==> src/rtl/sar_pkg.sv <==
// Shared types and constants for the SAR conversion controller.
package sar_pkg;

    localparam int unsigned NBIT_DEF = 10;
    localparam int unsigned AVG_LOG2 = 2;
    localparam int unsigned CNT_W    = 4;

    typedef enum logic [2:0] {
        ST_IDLE,
        ST_SAMPLE,
        ST_STROBE,
        ST_DECIDE,
        ST_DONE
    } sar_state_e;

    // Midscale trial code: only the MSB of an nbit-wide code set.
    function automatic logic [31:0] midscale(input int unsigned nbit);
        return 32'(1) << (nbit - 1);
    endfunction

endpackage

==> src/rtl/sar_avg.sv <==
// Four-frame averaging of SAR results; only compiled when SAR_AVG_EN is defined.
`ifdef SAR_AVG_EN
module sar_avg
    import sar_pkg::*;
#(
    parameter int unsigned NBIT = NBIT_DEF
) (
    input  logic            clk,
    input  logic            rst_n,
    input  logic            add_i,
    input  logic            clr_i,
    input  logic [NBIT-1:0] code_i,
    output logic            valid_c,
    output logic [NBIT-1:0] avg_c
);

    localparam int unsigned ACC_W = NBIT + AVG_LOG2;

    logic [ACC_W-1:0]    acc_q;
    logic [AVG_LOG2-1:0] n_q;
    logic [ACC_W-1:0]    sum_c;
    logic [ACC_W-1:0]    rounded_c;

    // Four full-scale codes plus the half-LSB rounding term still fit in ACC_W.
    assign sum_c     = acc_q + ACC_W'(code_i);
    assign rounded_c = sum_c + ACC_W'(1 << (AVG_LOG2 - 1));
    assign valid_c   = add_i && (n_q == '1);
    assign avg_c     = NBIT'(rounded_c >> AVG_LOG2);

    always_ff @(posedge clk or negedge rst_n) begin
        if (!rst_n) begin
            acc_q <= '0;
            n_q   <= '0;
        end else if (clr_i || valid_c) begin
            acc_q <= '0;
            n_q   <= '0;
        end else if (add_i) begin
            acc_q <= sum_c;
            n_q   <= n_q + AVG_LOG2'(1);
        end
    end

endmodule
`endif

==> src/rtl/sar_ctrl.sv <==
// SAR ADC controller: sampling phase, binary search on the CDAC, result delivery.
// Define SAR_AVG_EN to deliver the rounded average of every four frames instead.
module sar_ctrl
    import sar_pkg::*;
#(
    parameter int unsigned NBIT    = NBIT_DEF,
    parameter int unsigned SMP_CYC = 3
) (
    input  logic            CK,
    input  logic            RSTN,
    input  logic            CONV_EN,
    input  logic            CMP_OUT,
    output logic            SMP,
    output logic            CMP_EN,
    output logic [NBIT-1:0] DAC,
    output logic [NBIT-1:0] DOUT,
    output logic            DVALID,
    output logic            BUSY
);

    localparam int unsigned KW = $clog2(NBIT);

    sar_state_e      state_q, state_d;
    logic [KW-1:0]   k_q, k_d;
    logic [CNT_W-1:0] cnt_q, cnt_d;
    logic [NBIT-1:0] dac_q, dac_d;
    logic [NBIT-1:0] dout_q, dout_d;
    logic            smp_q, smp_d;
    logic            cmp_en_q, cmp_en_d;
    logic            dvalid_q, dvalid_d;
    logic            busy_q, busy_d;
    logic            frame_done_c;
    logic            idle_entry_c;

    assign frame_done_c = (state_q == ST_DECIDE) && (state_d == ST_DONE);
    assign idle_entry_c = (state_q != ST_IDLE) && (state_d == ST_IDLE);

`ifdef SAR_AVG_EN
    logic            avg_valid_c;
    logic [NBIT-1:0] avg_c;

    sar_avg #(
        .NBIT (NBIT)
    ) u_avg (
        .clk     (CK),
        .rst_n   (RSTN),
        .add_i   (frame_done_c),
        .clr_i   (idle_entry_c),
        .code_i  (dac_d),
        .valid_c (avg_valid_c),
        .avg_c   (avg_c)
    );
`endif

    // Next state, search datapath and next values of the registered outputs.
    always_comb begin
        state_d  = state_q;
        k_d      = k_q;
        cnt_d    = cnt_q;
        dac_d    = dac_q;
        dout_d   = dout_q;
        dvalid_d = 1'b0;

        unique case (state_q)
            ST_IDLE: begin
                if (CONV_EN) state_d = ST_SAMPLE;
            end
            ST_SAMPLE: begin
                if (cnt_q == CNT_W'(SMP_CYC - 1)) state_d = ST_STROBE;
                else                             cnt_d   = cnt_q + CNT_W'(1);
            end
            ST_STROBE: begin
                state_d = ST_DECIDE;
            end
            ST_DECIDE: begin
                dac_d[k_q] = CMP_OUT;
                if (k_q != '0) begin
                    dac_d[k_q - KW'(1)] = 1'b1;
                    k_d                 = k_q - KW'(1);
                    state_d             = ST_STROBE;
                end else begin
                    state_d = ST_DONE;
                end
            end
            ST_DONE: begin
                state_d = CONV_EN ? ST_SAMPLE : ST_IDLE;
            end
            default: state_d = ST_IDLE;
        endcase

        if ((state_d == ST_SAMPLE) && (state_q != ST_SAMPLE)) begin
            dac_d = NBIT'(midscale(NBIT));
            k_d   = KW'(NBIT - 1);
            cnt_d = '0;
        end

`ifdef SAR_AVG_EN
        if (avg_valid_c) begin
            dvalid_d = 1'b1;
            dout_d   = avg_c;
        end
`else
        if (frame_done_c) begin
            dvalid_d = 1'b1;
            dout_d   = dac_d;
        end
`endif

        smp_d    = (state_d == ST_SAMPLE);
        cmp_en_d = (state_d == ST_STROBE);
        busy_d   = (state_d != ST_IDLE);
    end

    always_ff @(posedge CK or negedge RSTN) begin
        if (!RSTN) begin
            state_q  <= ST_IDLE;
            k_q      <= KW'(NBIT - 1);
            cnt_q    <= '0;
            dac_q    <= '0;
            dout_q   <= '0;
            smp_q    <= 1'b0;
            cmp_en_q <= 1'b0;
            dvalid_q <= 1'b0;
            busy_q   <= 1'b0;
        end else begin
            state_q  <= state_d;
            k_q      <= k_d;
            cnt_q    <= cnt_d;
            dac_q    <= dac_d;
            dout_q   <= dout_d;
            smp_q    <= smp_d;
            cmp_en_q <= cmp_en_d;
            dvalid_q <= dvalid_d;
            busy_q   <= busy_d;
        end
    end

    assign SMP    = smp_q;
    assign CMP_EN = cmp_en_q;
    assign DAC    = dac_q;
    assign DOUT   = dout_q;
    assign DVALID = dvalid_q;
    assign BUSY   = busy_q;

endmodule

==> config.mk <==
export PLATFORM = asap7
export DESIGN_NAME = sar_ctrl
export DESIGN_NICKNAME = d
export VERILOG_FILES = /design/src/rtl/sar_pkg.sv /design/src/rtl/sar_avg.sv /design/src/rtl/sar_ctrl.sv
export SDC_FILE = /design/constraint.sdc
export NUM_CORES = 1
export LEC_CHECK = 0
export BUFFER_PORTS_ARGS = -buffer_cell BUFx2_ASAP7_75t_R
export CAP_MARGIN = 5
export CORE_MARGIN = 1
export CORE_UTILIZATION = 61
export CORNER = TC
export DETAILED_ROUTE_END_ITERATION = 16
export PLACE_DENSITY = 0.82
export SYNTH_ARGS = -nofsm -noshare
export SYNTH_HDL_FRONTEND = slang
export SYNTH_SLANG_ARGS = --single-unit
==> constraint.sdc <==
# times in ps, capacitances in fF
create_clock -name CK -period 470 [get_ports CK]
set_clock_uncertainty 5 [all_clocks]
set_input_delay 0 -clock CK [delete_from_list [all_inputs] [get_ports CK]]
set_output_delay 0 -clock CK [all_outputs]
set_load 2 [all_outputs]
==> summary.md <==
| Metric | Value |
|---|---|
| Status | `completed` |
| Post-CTS sizing | `0` |
| Worst Setup Path Type | `register to register` |
| CP Max Fanout | `11` |
| Mapped cell area | `approximately 25 sq um` |
| IO buf count | `27` |
| RSZ-0062 raised after global routing | `no` |
| Number of cell rows | `23` |
| Core area | `between 30 and 40 sq um` |
| CTS Buf Count | `5` |
| #FFs+latches synth | `34` |
| Worst setup startpoint | `DVALID` |
| Min-delay src | `CONV_EN` |
| H-tree depth | `2` |
| Share of cells above drive strength 1 | `between 20% and 30%` |
| Pwr/cell area | `around 12000 nW/um^2` |
| Worst flop-to-flop path startpoint | `DVALID` |
| Worst-Skew Late Latency | `roughly 51 ps` |
| Antenna cell count | `0` |
| Gr ovfl total | `0` |
| Normalized max-slew margin | `between 50% and 60%` |
| Vert. Die Dim | `8.391 um` |
| Yosys Warn Count | `1` |
| Cell count after synthesis | `around 180` |
| Clock-pin transition on the worst setup and hold timing paths | `30 ps` |
| Nets | `251` |
| Fin. max-slew vios | `0` |
| CTS tree | `built` |
| Fin. Hold Viols | `0` |
| FFs w/ async S/R, synth | `100.0%` |
| Via count | `approximately 1900` |
| Crit share post-route | `68.57%` |
| DP HPWL | `approximately 340 um` |
| WL/cell | `between 1.5 and 2 um` |
| DR iter-0 viols | `roughly 40` |
| Most frequent cells in the layout | `42 x BUFx2, 35 x INVx1, 34 x DFFASRHQNx1, 34 x TIEHIx1, 18 x AO21x1` |
| Maximum VDD drop | `3467 uV` |
| Post-route ant nets | `0` |
| # DRC | `0` |
| Die W | `8.391 um` |
| Clk root buf | `BUFx2` |
| Achievable Freq | `3103 MHz` |
| Worst Path Required | `about 500 ps` |
| Critical path capture point type | `register` |
| # IOs | `28` |
| Commonest non-fill, non-tap cell in the layout | `BUFx2` |
| Total wire length | `475 um` |
| DP Cell Count | `277` |
| Type of origin of the critical path | `register` |
| Post-synth top flop | `DFFASRHQNx1` |
| Final instance area | `approximately 30 sq um` |
| Syn-to-layout area delta | `22.53%` |
| Setup tns final | `0 ps` |
| Clock sink count | `34` |
| Worst-Margin Slew | `between 100 and 150 ps` |
| Vias in the first global route | `1631` |
| CTS max path bufs | `2` |
| Pin count of the biggest net entering global routing | `33` |
| WP data arrival | `between 300 and 400 ps` |
| Drt via density | `around 6.4` |
| Max-cap violations | `0` |
| Power Total | `between 0.3 and 0.4 mW` |
| Netlist cell types | `29` |
| Fin cells | `294` |
| Die area | `just over 70 sq um` |
| Synthesized area per cell | `~0.14 sq um` |
| Total track usage | `8.767%` |
| # setup viols final | `0` |
| Worst hold path class | `input pin to register` |
| Leak Pwr | `20.97 nW` |
| Placed cell area | `around 29 sq um` |
| First-pass GRT wire length | `between 700 and 800 um` |
| GP Congestion | `0.4900` |
| Fin crit period | `~320 ps` |
| Register area share after synthesis | `around half` |
| DR pass1 iterations | `4` |
| Initial Util | `roughly 64%` |
==> registers in the layout (all words and copies together) (netlist names) <==
register  flops
SMP           1
BUSY          1
cnt_q         4
CMP_EN        1
DOUT         10
k_q           4
DAC          10
DVALID        1
state_q       2
==> cells in the mapped netlist, types with 2 or more instances <==
| library cell | count | share of area [%] |
|---|---|---|
| BUFx3 | 2 | 0.70 |
| INVx1 | 35 | 6.1 |
| OR2x2 | 3 | 1.1 |
| AND3x1 | 10 | 3.5 |
| OAI21x1 | 7 | 3.3 |
| OR3x1 | 10 | 3.5 |
| DFFASRHQNx1 | 34 | 52 |
| OA21x2 | 7 | 2.9 |
| OA211x2 | 3 | 1.4 |
| NOR2x1 | 5 | 1.8 |
| OR5x1 | 4 | 1.9 |
| AO21x1 | 18 | 6.3 |
| AND4x1 | 2 | 0.82 |
| AO22x1 | 2 | 1.1 |
| BUFx2 | 4 | 1.2 |
| NAND2x1 | 7 | 2.5 |
| AO32x1 | 2 | 0.94 |
| AO221x1 | 2 | 1.2 |
| AND2x2 | 11 | 3.9 |
==> what timing repair did <==
action	in CTS	in global routing
hold endpoints to repair	39	1
hold buffers	8	1
setup buffers	0	0
==> power by group <==
group	leakage, nW	switching (mW)	total, mW	internal (mW)
registers	5.57	0.0311	0.145	0.114
clock network	0.955	0.0272	0.0560	0.0288
logic	14.4	0.0840	0.160	0.0760
==> worst max-delay path: stages (launching register included) <==
cell and delay, ps:
DFFASRHQNx1 83, INVx4 16, OR3x2 49, OR3x1 62, INVx2 39, AND3x1 32, AO21x1 17
==> logic make-up (layout without fill, tap and decap cells) <==
kind of cell	after synthesis	in the layout	synth area share, %
AND/OR/NAND/NOR	55	55	20.13
XOR/XNOR	1	1	0.6437
other	1	34	0.1755
flip-flops	34	34	51.73
AO/OA/AOI/OAI	43	43	18.14
buffers and inverters	44	81	9.187
==> layout make-up <==
type	instances	area, sq um
Sequential cell	34	12.89
Fill cell	202	8.704
Clock buffer	8	0.8165
Timing Repair Buffer	36	2.624
Tap cell	46	1.341
Multi-Input combinational cell	99	9.696
Tie cell	34	1.487
Inverter	37	1.677
==> final timing paths <==
check	end	slack (ps)	cells past startpoint
worst max register to register	DOUT[1]	148	6
min in group asynchronous	k_q[0]	13	6
worst min-delay path	BUSY	13	4
worst max-delay path	DOUT[1]	148	6
max in group asynchronous	state_q[0]	381	6
worst min register to register	DOUT[1]	65	2
==> through the flow <==
stage | hold WS, ps | util, % | setup slack [ps]
after floorplan | -31.67 | - | 196.7
after global placement | 25.13 | 74.06 | 162.5
after detailed placement | 25.80 | 74.06 | 156.5
after CTS | 1.030 | 77.63 | 151.1
after global routing | 12.09 | 77.81 | 137.5
final | 12.63 | 77.81 | 147.7
==> routing by layer <==
| layer | GRT usage, % | vias up | routed length [um] |
|---|---|---|---|
| M1 | - | 691 | - |
| M2 | 20.28 | 998 | 160 |
| M3 | 16.82 | 166 | 230 |
| M4 | 3.541 | 22 | 66 |
| M5 | 2.773 | 0 | 17 |
| M6 | 0 | 0 | 0 |
| M7 | 0 | - | 0 |
Power figures use the tool's default switching activity.
